`src/rtl/alu_seq.sv`:
```
// alu_seq: registered multi-cycle ALU, one op per valid/ready handshake, result plus carry/zero/parity flags
// Ports: clk; reset_n (sync, active-low); in_valid/in_ready with alu_cmd, inA, inB, sc_i accept an op;
//        out_valid/out_ready return rslt, sc_o, zero, pari, illegal. Define ALU_MUL_EN to build the multiplier.
module alu_seq #(
  parameter int W = 8
) (
  input  logic         clk,
  input  logic         reset_n,
  input  logic         in_valid,
  output logic         in_ready,
  input  logic [2:0]   alu_cmd,
  input  logic [W-1:0] inA,
  input  logic [W-1:0] inB,
  input  logic         sc_i,
  output logic         out_valid,
  input  logic         out_ready,
  output logic [W-1:0] rslt,
  output logic         sc_o,
  output logic         zero,
  output logic         pari,
  output logic         illegal
);
  localparam int SH_W = $clog2(W);
  localparam int CW = $clog2(W + 1);
  localparam logic [2:0] ADD = 3'd0, SHL1 = 3'd1, SHR1 = 3'd2, NAND = 3'd3;
  localparam logic [2:0] SUB = 3'd4, SHLN = 3'd5, MUL = 3'd6, XOR = 3'd7;
  typedef enum logic [1:0] {IDLE, EXEC, DONE} state_t;
  state_t st;
  logic [W-1:0] a;
  logic [CW-1:0] cnt;
  logic [SH_W-1:0] n;
  logic [W:0] add_s, sub_s, s_cr, e_cr, f_cr;
  logic s_ill, iter, f_go, f_ill;
  assign n = inB[SH_W-1:0];
  assign in_ready = st == IDLE;
  assign add_s = {1'b0, inA} + {1'b0, inB} + {{W{1'b0}}, sc_i};
  assign sub_s = {1'b0, inA} + {1'b0, ~inB} + {{W{1'b0}}, sc_i};
`ifdef ALU_MUL_EN
  logic mul_r;
  logic [W-1:0] b;
  logic [2*W-1:0] mc, acc, acc_n;
  assign acc_n = acc + (b[0] ? mc : '0);
  assign iter = (alu_cmd == SHLN && n != '0) || alu_cmd == MUL;
  assign s_ill = 1'b0;
  assign e_cr = mul_r ? {|acc_n[2*W-1:W], acc_n[W-1:0]} : {a, 1'b0};
  always_ff @(posedge clk)
    if (in_ready) begin
      mul_r <= alu_cmd == MUL;
      b <= inB;
      mc <= {{W{1'b0}}, inA};
      acc <= '0;
    end else if (st == EXEC) begin
      b <= b >> 1;
      mc <= mc << 1;
      acc <= acc_n;
    end
`else
  assign iter = alu_cmd == SHLN && n != '0;
  assign s_ill = alu_cmd == MUL;
  assign e_cr = {a, 1'b0};
`endif
  // {carry, result} for every op that completes in the accept cycle
  always_comb begin
    s_cr = '0;
    case (alu_cmd)
      ADD:     s_cr = add_s;
      SHL1:    s_cr = {inA, sc_i};
      SHR1:    s_cr = {inA[0], sc_i, inA[W-1:1]};
      NAND:    s_cr = {1'b0, ~(inA & inB)};
      SUB:     s_cr = sub_s;
      SHLN:    s_cr = {1'b0, inA};
      XOR:     s_cr = {1'b0, inA ^ inB};
      default: s_cr = '0;
    endcase
  end
  // the last EXEC cycle writes its next-state value straight into the result registers
  assign f_go = (in_ready && in_valid && !iter) || (st == EXEC && cnt == CW'(1));
  assign f_cr = st == EXEC ? e_cr : s_cr;
  assign f_ill = st == EXEC ? 1'b0 : s_ill;
  always_ff @(posedge clk)
    if (in_ready) begin
      a <= inA;
      cnt <= alu_cmd == MUL ? CW'(W) : CW'(n);
    end else if (st == EXEC) begin
      a <= a << 1;
      cnt <= cnt - CW'(1);
    end
  always_ff @(posedge clk)
    if (!reset_n) begin
      st <= IDLE;
      out_valid <= 1'b0;
      rslt <= '0;
      sc_o <= 1'b0;
      zero <= 1'b1;
      pari <= 1'b0;
      illegal <= 1'b0;
    end else if (f_go) begin
      st <= DONE;
      out_valid <= 1'b1;
      {sc_o, rslt} <= f_cr;
      zero <= ~|f_cr[W-1:0];
      pari <= ^f_cr[W-1:0];
      illegal <= f_ill;
    end else if (in_ready && in_valid) st <= EXEC;
    else if (st == DONE && out_ready) begin
      st <= IDLE;
      out_valid <= 1'b0;
    end
endmodule

```
`config.mk`:
```
export PLATFORM = ihp-sg13g2
export DESIGN_NAME = alu_seq
export DESIGN_NICKNAME = d
export VERILOG_FILES = /design/src/rtl/alu_seq.sv
export SDC_FILE = /design/constraint.sdc
export NUM_CORES = 1
export LEC_CHECK = 0
export ABC_AREA = 1
export BUFFER_PORTS_ARGS = -buffer_cell sg13g2_buf_4
export CELL_PAD_IN_SITES_DETAIL_PLACEMENT = 1
export CELL_PAD_IN_SITES_GLOBAL_PLACEMENT = 1
export CORE_ASPECT_RATIO = 1.5
export CORE_MARGIN = 35
export CORE_UTILIZATION = 40
export CTS_BUF_LIST = sg13g2_buf_4 sg13g2_buf_8 sg13g2_buf_16
export CTS_CLUSTER_SIZE = 4
export DETAILED_ROUTE_END_ITERATION = 7
export PLACE_DENSITY_LB_ADDON = 0.1
export SYNTH_ARGS = -nofsm -noshare
export SYNTH_HDL_FRONTEND = slang
export SYNTH_SLANG_ARGS = --single-unit
```
`constraint.sdc`:
```
create_clock -name clk -period 1.85 [get_ports clk]
set_input_delay 0.555 -clock clk [delete_from_list [all_inputs] [get_ports clk]]
set_output_delay 0.555 -clock clk [all_outputs]
set_load 0.1 [all_outputs]
```
Word level (Yosys, flattened, before mapping) --
Index checks and enable logic that the tools add are counted.
Cells by class: add/sub/neg operators 5, equality and inequality tests 11, muxes and demuxes 14, bitwise operators 5, reduce and logical (&&, ||, !) cells 19
Operators with widths (count):
- $pmux W9 S7 | 1
- $add A8 B8 Y9 | 2
- $add A9 B1 Y9 | 2
- $mux W8 | 2
- $not A8 Y8 | 2
- $eq A3 B3 Y1 const B | 4
- $mux W4 | 3
- $mux W9 | 1
- $and A8 B8 Y8 | 1
- $reduce_or A8 Y1 | 1
- $reduce_xor A8 Y1 | 1
- $xor A8 B8 Y8 | 1
- $eq A3 B2 Y1 const B | 2
- $mux W2 | 3
- $reduce_bool A2 Y1 | 3
- $reduce_bool A3 Y1 | 2
- $logic_and A1 B1 Y1 | 5
- $eq A4 B1 Y1 const B | 1
- $mux W1 | 4
- $sub A4 B1 Y4 const B | 1
- $eq A3 B1 Y1 const B | 1
- $logic_not A3 Y1 | 1
- $eq A2 B1 Y1 const B | 1
- $eq A2 B2 Y1 const B | 1
- 7 further kinds | 8
Storage, ports and cells: flip-flop bits (word level) 27, input bits 24

Longest topological paths before layout --
Gate-level depths: netlist (run 1).
depth after elaboration 7, mapped depth 25

Least setup slack after synthesis (run 1) --
OpenSTA, ideal clock, no wires.
kind input-to-reg, start in inA[0], end reg pari, setup time 125 ps, arrival 1826 ps, data required time 1725 ps, slack -101 ps, stages 19, cell sequence buf_8 > xnor2_1 > nand2_2 > nand2_2 > nand2_2 > nand3_1 > nand3_1 > nand2_1 > nand2_2 > nand2_2 > nand2_2 > nand3_1 > nand3_1 > nand3_1 > nand3_1 > nand2_2 > nand3_1 > nand2_2 > a21oi_2
Between the ends: cells in the longest elaborated chain, start to end 5, elaborated cells between the ends (all ways) 10, those cells by class 4 x add/sub; 2 x mux; 3 x bitwise; 1 x reduce/logical
Ends and longest elaborated chain:
- from (decl) | RTL line 12 | input logic [W-1:0] inA,
- $add A8 B8 Y9 (tied with other cells) | RTL line 37 | assign sub_s = {1'b0, inA} + {1'b0, ~inB} + {{W{1'b0}}, sc_i};
- $add A9 B1 Y9 (tied with other cells) | RTL line 37
- $pmux W9 S7 * | RTL line 65 | case (alu_cmd)
- $mux W9 * | RTL line 78 | assign f_cr = st == EXEC ? e_cr : s_cr;
- $reduce_xor A8 Y1 * | RTL line 102 | pari <= ^f_cr[W-1:0];
- to (signal assigned) | RTL line 102
- to (decl) | RTL line 20 | output logic pari,
Every way passes the cells marked *; elsewhere a longest branch is shown, timed or not. A chain may end at the register's enable or synchronous reset.

Worst setup path in the final report (run 1) --
start in inA[1], end reg zero
Between the ends: cells in the longest elaborated chain, start to end 6, elaborated cells between the ends (all ways) 11, those cells by class 4 x add/sub; 2 x mux; 3 x bitwise; 2 x reduce/logical
Ends and longest elaborated chain:
- $add A8 B8 Y9 (tied with other cells) | RTL line 37
- $add A9 B1 Y9 (tied with other cells) | RTL line 37
- $pmux W9 S7 * | RTL line 65
- $mux W9 * | RTL line 78
- $reduce_or A8 Y1 * | RTL line 101 | zero <= ~|f_cr[W-1:0];
- $logic_not A1 Y1 * | RTL line 101
- to (signal assigned) | RTL line 101
- to (decl) | RTL line 19 | output logic zero,
Marked as above.

==> results summary, run 1 <==
The number of stages on the worst hold path came out at 2. The synthesis-to-finish area growth came out at 42.6%. The cell total after placement is 482. The peak fanout along the critical path came out at 3.

For this run, the leading register cell type out of synthesis is sg13g2_dfrbpq_1. The number of maximum-capacitance constraint violations is 0. The leakage power of the design is 209 nW. The clock passes through at most 2 buffers.

The core region is 9620 sq um. The number of antenna diodes in the final layout is 0. The root buffer selected by CTS is sg13g2_buf_4. The total area of sequential cells is 1320 sq um.

The transition time at the pin with the least slew margin came out at 0.236 ns. Summing over every cut layer, the via total after detailed routing is 2,831. The number of remaining DRC errors is 0.

The final cycle utilization of the critical path is 109%. For this run, the number of Yosys warnings is 1. The number of distinct library cells after synthesis is 27. The largest vdd supply drop came out at 0.00202 V. In this run, the number of DRC markers left after iteration 0 of detailed routing was 143. Pin placement for this block handled 38 I/O pins. For the final database, setup skew stands at 0.00512 ns.

The tap cell count is 0. The clock power share is 11.4%. The full die area is 29,500 sq um. The number of optimization iterations in the first detailed-route pass is 4. The pre-CTS setup slack came out at -0.368 ns. Cells fill 60.4% of the core in the end. By instance count, the cell type seen most on the critical path is sg13g2_nand2_2.

The final reports fail on negative setup slack. The number of antenna violations at the first check in global routing came out at 0. The total overflow left after global routing is 0. The net switching power figure came out at 0.654 mW. The clock drives 27 sinks.

The gate count of the mapped netlist came out at 340. The final weighted congestion of routability-driven global placement came out at 0.498. The post-route cell area is 5810 sq um.

The number of global-route vias before repair came to 2,880. TritonCTS built the clock tree. On the critical path the largest part of the delay comes from simple AND/OR/NAND/NOR gates.

The count of non-filler cells in the finished layout came out at 509. The max-slew violation count came out at 0. The overall track demand over capacity in global routing is 5.45%. The floorplan has 31 rows. Based on the critical path, the design can be clocked at up to 0.497 GHz. For the worst-skew pair, the clock arrives at the later sink with an insertion delay of 0.20 ns. The internal portion of the total power is 1.32 mW. The worst pin sits at a relative slew slack of 90.6%. The number of max-fanout violations in the final report came out at 0. The instance area after placement is 5390 sq um.

In the final design database the tool counted 534 nets. The H-tree depth reported by CTS is 2. The filler cell count came out at 768. The width of the die came out at 152 microns.

The count of buffering cells on the critical path with inverters included is 3. The final critical delay including setup and external delays is 2.01 ns. The final total power came out at 1.97 mW. Traced cell by cell, the critical path runs through buf_8 > xor2_1 > buf_1 > nand2_2 > nand2_2 > nand2_2 > nand2_2 > nand2_2 > nand2_2 > nand2_2 > nand2_2 > nand2_2 > nand2_2 > nand2_2 > nand2_2 > nand2_2 > nor2b_1 > nor2b_2 > nand2_2 > nand2_2 > nand2_2 > buf_2 > o21ai_1.

The sum of negative setup slack came out at -0.473 ns. The final number of setup-violating endpoints is 5. The remaining antenna violation count after routing came out at 0. The power density relative to cell area came out at 339 nW/um^2. The clock transition at the register clock pins on the worst setup and hold paths after CTS is 0.05 ns. The share of post-route cells with drive strength above 1 came out at 21.8%.

The fraction of power consumed by combinational cells is 40.4%. The worst hold-check path type is flop to flop. The first global-routing pass estimated 18,500 microns of wire. The detailed-route wire length per cell is 23.4 microns. The run finished, with violations left. Entering global routing, the biggest net connects 9 pins. In the final layout, the multi-input gates occupy 2520 sq um. On the critical path, the stage with the largest delay is an instance of sg13g2_xor2_1.

The critical path capture point type is a flop. The post-synthesis cell area came out at 4070 sq um. The fraction of power consumed by sequential logic is 48.2%.

Once detailed placement completed, the half-perimeter wirelength came to 9630 microns. The startpoint kind of the worst setup timing path is an input pin. During placement, the flow inserted port buffers numbering 37. The switching fraction of total power is 33.2%. The number of clock buffers added by TritonCTS is 5.

The worst endpoint data arrival time is 2.07 ns. The register bit total from synthesis came out at 27. The final hold violation count came out at 0.

Hold timing on the final database bottoms out at a slack of 0.295 ns. The routed via count divided by cell count came out at 5.56. The die span in y is 194 microns. Setup repair after global routing could not meet its margin everywhere.

Counting buffers and inverters, the worst setup path is 23 cells deep. The highest cell delay on the worst timing path is 0.17 ns. The number of cells on the worst reg-to-reg path is 17.

The average footprint of a synthesized cell is 12.0 sq um. Once the floorplan was initialized, standard cells occupied 42.4% of the core. The final wirelength is 11,900 microns.

The share of synthesized area occupied by flip-flops and latches is 32.5%. The worst setup path is of the input pin to flop kind. The endpoint required time on the critical path came out at 1.91 ns. The final worst-path setup slack came out at -0.164 ns.
-- Yosys cell counts, types with 6 or more instances --
master	count	area [sq um]
sg13g2_a21oi_1	18	163
sg13g2_nand2_1	70	508
sg13g2_inv_1	43	234
sg13g2_dfrbpq_1	27	1320
sg13g2_a22oi_1	15	163
sg13g2_nand2_2	26	283
sg13g2_a221oi_1	6	87.1
sg13g2_nand3_1	44	399
sg13g2_nand2b_1	12	109
sg13g2_xnor2_1	8	116
sg13g2_o21ai_1	23	209
sg13g2_nor2_1	16	116
-- final cells by class --
class,instances,share of cell area (%)
clock buffer,5,1.25
clock inverter,1,0.0937
inverter,43,4.19
multi-input combinational,263,43.4
sequential,27,22.8
tie,27,3.37
timing repair buffer,143,25.0
-- placed cells by master (no fill, tap or decap) --
master           count
sg13g2_o21ai_1      23
sg13g2_nor2b_2       1
sg13g2_a221oi_1      6
sg13g2_buf_1        91
sg13g2_nor3_1        3
sg13g2_or4_1         1
sg13g2_buf_8         2
sg13g2_buf_4        38
sg13g2_inv_2         5
sg13g2_inv_1        39
sg13g2_nand4_1       3
sg13g2_dfrbpq_1     27
sg13g2_a21o_1        1
sg13g2_nor3_2        3
sg13g2_a22oi_1      15
sg13g2_tiehi        27
sg13g2_buf_16        3
sg13g2_a21oi_2       4
sg13g2_nor2b_1       5
sg13g2_and2_1        2
sg13g2_nand2b_1     12
sg13g2_nand2_1      55
sg13g2_nand2_2      41
sg13g2_xnor2_1       8
sg13g2_and3_1        3
sg13g2_nor2_1       16
sg13g2_a21oi_1      15
sg13g2_xor2_1        2
sg13g2_nand3_1      44
sg13g2_buf_2        14
-- worst reg2reg max path: stages (launching register included) --
cell             delay (ns)
sg13g2_dfrbpq_1        0.20
sg13g2_inv_1           0.05
sg13g2_nor2_1          0.05
sg13g2_inv_1           0.11
sg13g2_nand2b_1        0.08
sg13g2_a221oi_1        0.09
sg13g2_nand4_1         0.19
sg13g2_buf_1           0.12
sg13g2_nand2b_1        0.05
sg13g2_nand2_2         0.07
sg13g2_inv_1           0.05
sg13g2_nand3_1         0.08
sg13g2_nand2_2         0.05
sg13g2_nand3_1         0.09
sg13g2_nand2_2         0.05
sg13g2_nand3_1         0.09
sg13g2_nand2_2         0.06
sg13g2_a21oi_2         0.05
-- routing by layer --
| metal | vias up | wire [microns] | global-route usage (%) |
|---|---|---|---|
| Metal1 | 1473 | - | - |
| Metal2 | 1273 | 6840 | 14.9 |
| Metal3 | 85 | 4530 | 7.46 |
| Metal4 | 0 | 566 | 0.411 |
| Metal5 | - | 0 | 0 |
-- sequential cells by signal, summed over array words and instances (netlist names) --
| signal | count |
|---|---|
| cnt | 4 |
| sc_o | 1 |
| illegal | 1 |
| out_valid | 1 |
| rslt | 8 |
| pari | 1 |
| st | 2 |
| a | 8 |
| zero | 1 |
-- power by group through the flow --
stage	registers, mW	clock network, mW	logic [mW]
global placement	0.957	0	0.704
finish	0.950	0.224	0.796
detailed placement	0.961	0	0.724
CTS	0.951	0.231	0.758
global route	0.959	0.251	0.875
floorplan	1.06	0	0.360
-- timing repair --
item                       4_1_cts  5_1_grt
hold buffers                     0        0
setup buffers                   16        8
gates resized for setup         16       19
setup endpoints to repair        4        8
pin swaps                       18       23
-- kinds of logic (layout without fill, tap and decap cells) --
family | Yosys count | in the layout | share of synthesized area [%]
simple gates | 189 | 189 | 40.6
compound gates | 64 | 64 | 15.9
buf+inv | 49 | 192 | 7.26
flops | 27 | 27 | 32.5
xor+xnor | 10 | 10 | 3.56
other cells | 1 | 27 | 0.178
-- worst paths after layout --
kind | from | to | slack [ns]
max | inA[1] | zero$_SDFFE_PN1P_ | -0.16
max reg2reg | st[0]$_SDFFE_PP0P_ | pari$_SDFFE_PN0P_ | 0.20
min | rslt[3]$_SDFFE_PN0P_ | rslt[3]$_SDFFE_PN0P_ | 0.29
min reg2reg | rslt[3]$_SDFFE_PN0P_ | rslt[3]$_SDFFE_PN0P_ | 0.29
Power figures use the tool's default switching activity.
==> inputs of run 2 (changes only) <==
Settings changed: RECOVER_POWER set to 100, REMOVE_ABC_BUFFERS set to 1.
==> run 2 against run 1 <==
  * The flow still finishes with violations (negative setup slack)
  * Critical path depth is 1 lower
  * Combinational power is 6.8% lower
  * Design area is 2.0% lower
  * Sequential power hardly changed
  * Wire length is 4.8% lower
  * Flip-flop and latch count stayed put
  * Critical path type unchanged
  * Critical endpoint is now pari$_SDFFE_PN0P_
  * Largest cell class unchanged
  * Largest power group unchanged
  * Highest routed layer unchanged
==> results summary, run 2 (synthesized netlist as in run 1, its figures left out) <==
The end-of-flow core utilization came out at 59.2% (-1.2 points). The total via count after detailed routing came out at 2,749 (-2.9%). The maximum number of pins on one net before global-route repair is 9 (unchanged). The full die area was 29,500 sq um (unchanged).

On the critical path, the stage with the largest delay is an instance of sg13g2_xor2_1. The worst hold margin is 0.290 ns (-0.00459 ns). The global-route wire length before repair came out at 17,800 microns (-3.9%).

The tree is rooted in a sg13g2_buf_4. The initial standard-cell utilization of the core came out at 42.4% (unchanged). The latest clock arrival within the worst-skew pair is 0.19 ns (about the same).

The width of the die was 152 microns (unchanged). The peak fanout along the critical path was 3 (unchanged). The worst setup path is launched from an input pin. The number of global-route vias before repair is 2,727 (-5.3%).

The overall track demand over capacity in global routing came out at 5.21% (-0.25 points). The worst reg2reg path depth came to 18 (+1). The sum of negative setup slack is -0.222 ns (+0.251 ns). The pre-CTS setup slack came out at -0.389 ns (-0.0207 ns). The largest registers in the layout are a x8, rslt x8, cnt x4. The count of buffering cells on the critical path with inverters included is 3 (unchanged).

The final worst-path setup slack is -0.133 ns (+0.0302 ns). The number of buffers created by CTS came out at 5 (unchanged). The final hold violation count is 0 (unchanged). The max-slew violation count is 0 (unchanged). The hold-fix buffer count after cts came out at 0 (unchanged). The cell row count came out at 31 (unchanged).

The worst hold-check path type is flop to flop. The number of max-fanout violations in the final report is 0 (unchanged). The layout net count is 534 (unchanged). STA classifies the critical path endpoint as a flop. The area of combinational cells with multiple inputs is 2500 sq um (-0.86%). The antenna cell count is 0 (unchanged). The worst hold path startpoint is rslt[3]$_SDFFE_PN0P_. The first-iteration detailed-routing DRC count came out at 110 (-23%).

The clock transition at the register clock pins on the worst setup and hold paths after CTS came out at 0.05 ns (about the same). The kind of cell adding the most delay to the critical path is simple AND/OR/NAND/NOR gates. The filler cell count came out at 773 (+0.65%). The maximum clock frequency came out at 0.504 GHz (+1.5%). The worst clock skew came out at 0.00273 ns (-0.00239 ns).

The setup path with the least slack is of type input pin to flop. The register-to-register path setup slack came out at 0.15 ns (-0.05 ns). The detailed-route wire length per cell was 22.3 microns (-4.8%). The endpoint required time on the critical path came to 1.93 ns (+0.02 ns). The most critical setup path has its startpoint at inA[1].

The total area of sequential cells was 1320 sq um (unchanged). The run finished, with violations left. The normalized max-slew margin is 82.1% (-8.5 points).

The leakage power of the design came to 214 nW (+2.7%). The half-perimeter wire length of the detailed placement result came out at 9540 microns (-0.99%). The remaining antenna violation count after routing came out at 0 (unchanged). The checks that failed: negative setup slack. The end point of the worst hold path is rslt[3]$_SDFFE_PN0P_. From synthesis to final layout, the design area changed by 39.7%. The final critical delay including setup and external delays is 1.98 ns (-0.0302 ns).

The number of clock sinks seen by CTS was 27 (unchanged). The final weighted congestion of routability-driven global placement came to 0.493 (-1.1%). The top-level port count came to 38 (unchanged). The buffer levels on the longest clock path came out at 2 (unchanged). The highest cell delay on the worst timing path came to 0.15 ns (-0.02 ns). The largest vdd supply drop is 0.00224 V (+11%). The endpoint of the worst register-to-register path is pari$_SDFFE_PN0P_. The die span in y is 194 microns (unchanged). Setup repair after global routing could not meet its margin everywhere.

The number of maximum-capacitance constraint violations came out at 0 (unchanged). The final number of setup-violating endpoints came to 3 (-2). The final cycle utilization of the critical path is 107% (-1.6 points). The routed via count divided by cell count is 5.40 (-2.9%). The core region area came to 9620 sq um (unchanged). The number of remaining DRC errors is 0 (unchanged). The share of post-route cells with drive strength above 1 came out at 16.1% (-5.7 points). The number of antenna violations at the first check in global routing is 0 (unchanged). The library cell used most frequently in the layout, excluding fill and tap cells, is sg13g2_buf_1.

The number of stages on the worst hold path came out at 2 (unchanged). The tap cell count is 0 (unchanged). The number of optimization iterations in the first detailed-route pass came out at 4 (unchanged). The power density relative to cell area is 336 nW/um^2 (-0.85%). The H-tree depth reported by CTS is 2 (unchanged).

The final wirelength came to 11,400 microns (-4.8%). The worst endpoint data arrival time is 2.06 ns (about the same). In the layout the commonest cells are sg13g2_buf_1 (110), sg13g2_nand2_1 (62), sg13g2_nand3_1 (44). The post-route cell area came out at 5690 sq um (-2.0%). The count of input and output buffers is 37 (unchanged). TritonCTS built the clock tree.

The total global routing overflow is 0 (unchanged). The instance area after placement is 5400 sq um (+0.17%). Walking the worst path, the cells encountered are buf_16 > xor2_1 > nand2_1 > nand2_2 > nand2_2 > nand2_2 > nand2_2 > nand2_2 > nand2_2 > nand2_2 > nand2_2 > buf_1 > nand3_1 > nand3_1 > and2_1 > a21oi_2 > inv_1 > nand2_2 > nand2_1 > nand2_2 > nand2_2 > a21oi_2.

The cell that appears most often on the critical path is sg13g2_nand2_2. In this run the critical register-to-register path is launched from st[0]$_SDFFE_PP0P_. The transition time at the pin with the least slew margin came to 0.449 ns (+0.214 ns).
[run 2: stage by stage]
step | power [mW] | std cells
after global placement | 1.66 | 484
final | 1.91 | 509
after detailed placement | 1.68 | 484
after floorplan | 1.41 | 360
after global routing | 2.02 | 509
after CTS | 1.93 | 502
[run 2: report_power, final]
| part | internal, mW | switching, mW | total [mW] |
|---|---|---|---|
| Combinational | 0.265 | 0.477 | 0.742 |
| Sequential | 0.910 | 0.0381 | 0.948 |
| Clock | 0.102 | 0.121 | 0.223 |
[run 2: what timing repair did]
action,CTS,global route
setup endpoints to repair,3,5
gates resized for setup,15,10
pin swaps,13,16
cloned,0,0
setup buffers,13,11
[run 2: worst max-delay path by stage]
stage	endpoint	slack [ns]	depth (start not counted)
finish	pari$_SDFFE_PN0P_	-0.13	22
floorplan	rslt[2]$_SDFFE_PN0P_	-0.17	8
CTS	pari$_SDFFE_PN0P_	-0.11	20
detailed placement	pari$_SDFFE_PN0P_	-0.39	19
global route	pari$_SDFFE_PN0P_	-0.26	19
global placement	pari$_SDFFE_PN0P_	-0.30	19
[run 2: worst reg2reg max path: cells and delay by family, from the launching register on]
kind | cells | stage delay, ns
simple gates | 11 | 0.79
compound gates | 4 | 0.36
flops | 1 | 0.21
buf+inv | 3 | 0.23
[run 2: layout make-up]
type / instances / area share [%]
Sequential cell: 27 / 23.2
Inverter: 43 / 4.15
Multi-Input combinational cell: 263 / 43.9
Timing Repair Buffer: 143 / 23.9
Clock buffer: 5 / 1.28
Tie cell: 27 / 3.44
Clock inverter: 1 / 0.0957
[run 2: layer usage]
metal	global-route usage (%)	wire, microns	up-vias
Metal5	0	0	-
Metal4	0.0914	335	0
Metal3	7.04	4300	49
Metal2	14.6	6720	1221
Metal1	-	-	1479
==> inputs of run 3 (changes only) <==
Settings changed: TNS_END_PERCENT set to 50.
==> run 3 against run 2 <==
  * The run still ends with negative setup slack unresolved
  * Design area is 0.26% lower
  * Worst setup slack better by 0.0032 ns
  * Hold slack hardly changed
  * Via count is 0.22% higher
  * Maximum frequency is 0.16% higher
  * Critical path type unchanged
  * Largest cell class unchanged
==> results summary, run 3 (synthesized netlist as in run 1, its figures left out) <==
The final weighted congestion of routability-driven global placement is 0.493 (unchanged). The tree is rooted in a sg13g2_buf_4. The total via count after detailed routing is 2,755 (+0.22%). The width of the die is 152 microns (unchanged). The critical path capture point type is a flop.

The buffer levels on the longest clock path came out at 2 (unchanged). The remaining antenna violation count after routing is 0 (unchanged). The type of the worst setup path is input pin to flop. The final wirelength is 11,300 microns (-0.27%). The global-route wire length before repair is 17,600 microns (-0.93%). The startpoint identified for the worst hold timing path is rslt[3]$_SDFFE_PN0P_.

The synthesis-to-finish area growth is 39.3%. The overall track demand over capacity in global routing came out at 5.16% (-0.050 points). The count of input and output buffers came to 37 (unchanged). The sum of negative setup slack is -0.272 ns (-0.0506 ns). The tap cell count is 0 (unchanged). The number of antenna violations at the first check in global routing came to 0 (unchanged). The peak fanout along the critical path is 4 (+1). The power density relative to cell area was 338 nW/um^2 (+0.41%). The final critical delay including setup and external delays came to 1.98 ns (-0.00318 ns). The endpoint of the worst register-to-register path is pari$_SDFFE_PN0P_. The final cycle utilization of the critical path came to 107% (-0.17 points). The H-tree depth reported by CTS is 2 (unchanged). The maximum number of pins on one net before global-route repair came out at 9 (unchanged).

The transition time at the pin with the least slew margin came out at 0.442 ns (-0.00682 ns). The largest registers in the layout are a x8, rslt x8, cnt x4. The normalized max-slew margin was 82.4% (+0.27 points).

The die span in y was 194 microns (unchanged). The final worst-path setup slack came out at -0.130 ns (+0.00318 ns). The number of optimization iterations in the first detailed-route pass is 4 (unchanged). The share of post-route cells with drive strength above 1 came to 15.7% (-0.36 points). The path with the worst hold slack has its endpoint at rslt[3]$_SDFFE_PN0P_. The checks that failed: negative setup slack. The half-perimeter wire length of the detailed placement result came out at 9540 microns (unchanged). The end-of-flow core utilization came to 59.0% (-0.15 points). The library cell used most frequently in the layout, excluding fill and tap cells, is sg13g2_buf_1.

In the layout the commonest cells are sg13g2_buf_1 (110), sg13g2_nand2_1 (62), sg13g2_nand3_1 (44). The max-slew violation count came out at 0 (unchanged). The path class of the tightest hold or removal check is flop to flop. The register-to-register path setup slack is 0.16 ns (about the same). The final number of setup-violating endpoints is 3 (unchanged). The number of max-fanout violations in the final report came out at 0 (unchanged). The layout net count is 533 (-0.19%). The largest vdd supply drop was 0.00196 V (-12%).

The endpoint required time on the critical path came out at 1.93 ns (about the same). The number of global-route vias before repair is 2,704 (-0.84%). The final hold violation count is 0 (unchanged). The antenna cell count came to 0 (unchanged). The total global routing overflow is 0 (unchanged). The top-level port count is 38 (unchanged). The hold-fix buffer count after cts is 0 (unchanged). Setup repair after global routing could not meet its margin everywhere. TritonCTS built the clock tree. The flow ran to the end, but the final reports show violations. The detailed-route wire length per cell is 22.3 microns (about the same). The number of clock sinks seen by CTS came out at 27 (unchanged). The number of maximum-capacitance constraint violations is 0 (unchanged). The worst reg2reg path depth came to 16 (-2). The worst clock skew came out at 0.00351 ns (+0.000779 ns).

The initial standard-cell utilization of the core is 42.4% (unchanged). The clock transition at the register clock pins on the worst setup and hold paths after CTS was 0.05 ns (about the same). The routed via count divided by cell count came out at 5.42 (+0.42%). The number of remaining DRC errors is 0 (unchanged). The filler cell count is 770 (-0.39%). The maximum clock frequency came out at 0.505 GHz (+0.16%).

The full die area is 29,500 sq um (unchanged). The worst endpoint data arrival time is 2.06 ns (about the same). STA classifies the critical path startpoint as an input pin.

The first-iteration detailed-routing DRC count is 124 (+13%). The number of stages on the worst hold path came out at 2 (unchanged). The cell row count came out at 31 (unchanged). The core region area is 9620 sq um (unchanged). The worst flop-to-flop path startpoint is st[0]$_SDFFE_PP0P_. The leakage power of the design is 216 nW (+0.77%). The number of buffers created by CTS came out at 5 (unchanged).

The latest clock arrival within the worst-skew pair came out at 0.20 ns (about the same).
==> run 3: power breakdown <==
part,switching [mW],internal [mW]
clock,0.122,0.102
combinational,0.478,0.267
sequential,0.0382,0.910
==> run 3: final cells by class <==
type                    instances  area, sq um  share of cell area (%)
inverters                      43          236                    4.16
flip-flops and latches         27         1320                    23.3
tie cells                      27          196                    3.45
multi-input cells             263         2490                    43.9
clock buffers                   5         72.6                    1.28
repair buffers                142         1350                    23.8
clock inverters                 1         5.44                  0.0959
==> run 3: critical path, cell delays in order <==
cell and delay [ns]:
sg13g2_buf_16 0.06, sg13g2_xnor2_1 0.13, sg13g2_buf_1 0.11, sg13g2_buf_2 0.08, sg13g2_xnor2_1 0.09, sg13g2_nand2b_1 0.09, sg13g2_nand4_1 0.13, sg13g2_nand2_1 0.08
sg13g2_nand2b_1 0.08, sg13g2_nand2_1 0.08, sg13g2_inv_1 0.04, sg13g2_nand3_1 0.09, sg13g2_nand2_2 0.06, sg13g2_nand3_1 0.11, sg13g2_nand2_2 0.06, sg13g2_inv_2 0.04
sg13g2_nand2_2 0.04, sg13g2_nand2_2 0.06, sg13g2_a21oi_2 0.06
==> run 3: repair_timing <==
action	CTS	global route
pin swaps	11	16
setup buffers	9	10
resized for setup	10	15
endpoints found under the setup margin	3	5
==> run 3: worst max-delay path by stage <==
stage	to	from	cells past startpoint	slack [ns]
after floorplan	rslt[2]$_SDFFE_PN0P_	st[1]$_SDFFE_PN0P_	8	-0.17
after global placement	pari$_SDFFE_PN0P_	inA[0]	19	-0.30
after detailed placement	pari$_SDFFE_PN0P_	inA[0]	19	-0.39
after CTS	pari$_SDFFE_PN0P_	inB[0]	20	-0.11
after global routing	pari$_SDFFE_PN0P_	inA[0]	20	-0.29
final	pari$_SDFFE_PN0P_	inA[0]	19	-0.13
==> run 3: metrics by stage <==
| stage | hold WS, ns | power, mW | cells | setup slack [ns] | cell area [sq um] |
|---|---|---|---|---|---|
| finish | 0.290 | 1.92 | 508 | -0.130 | 5680 |
| global route | 0.311 | 2.03 | 508 | -0.285 | 5680 |
| CTS | 0.299 | 1.93 | 499 | -0.109 | 5600 |
| detailed placement | 0.285 | 1.68 | 484 | -0.389 | 5400 |
| global placement | 0.282 | 1.66 | 484 | -0.299 | 5400 |
| floorplan | 0.280 | 1.41 | 360 | -0.167 | 4200 |
==> run 3: metal layers <==
metal	wire length [microns]	global-route usage [%]	share of wire [%]	vias to the layer above
Metal1	-	-	-	1476
Metal4	279	0.0914	2.5	0
Metal2	6730	14.5	59	1234
Metal3	4320	7.00	38	45
Metal5	0	0	0	-
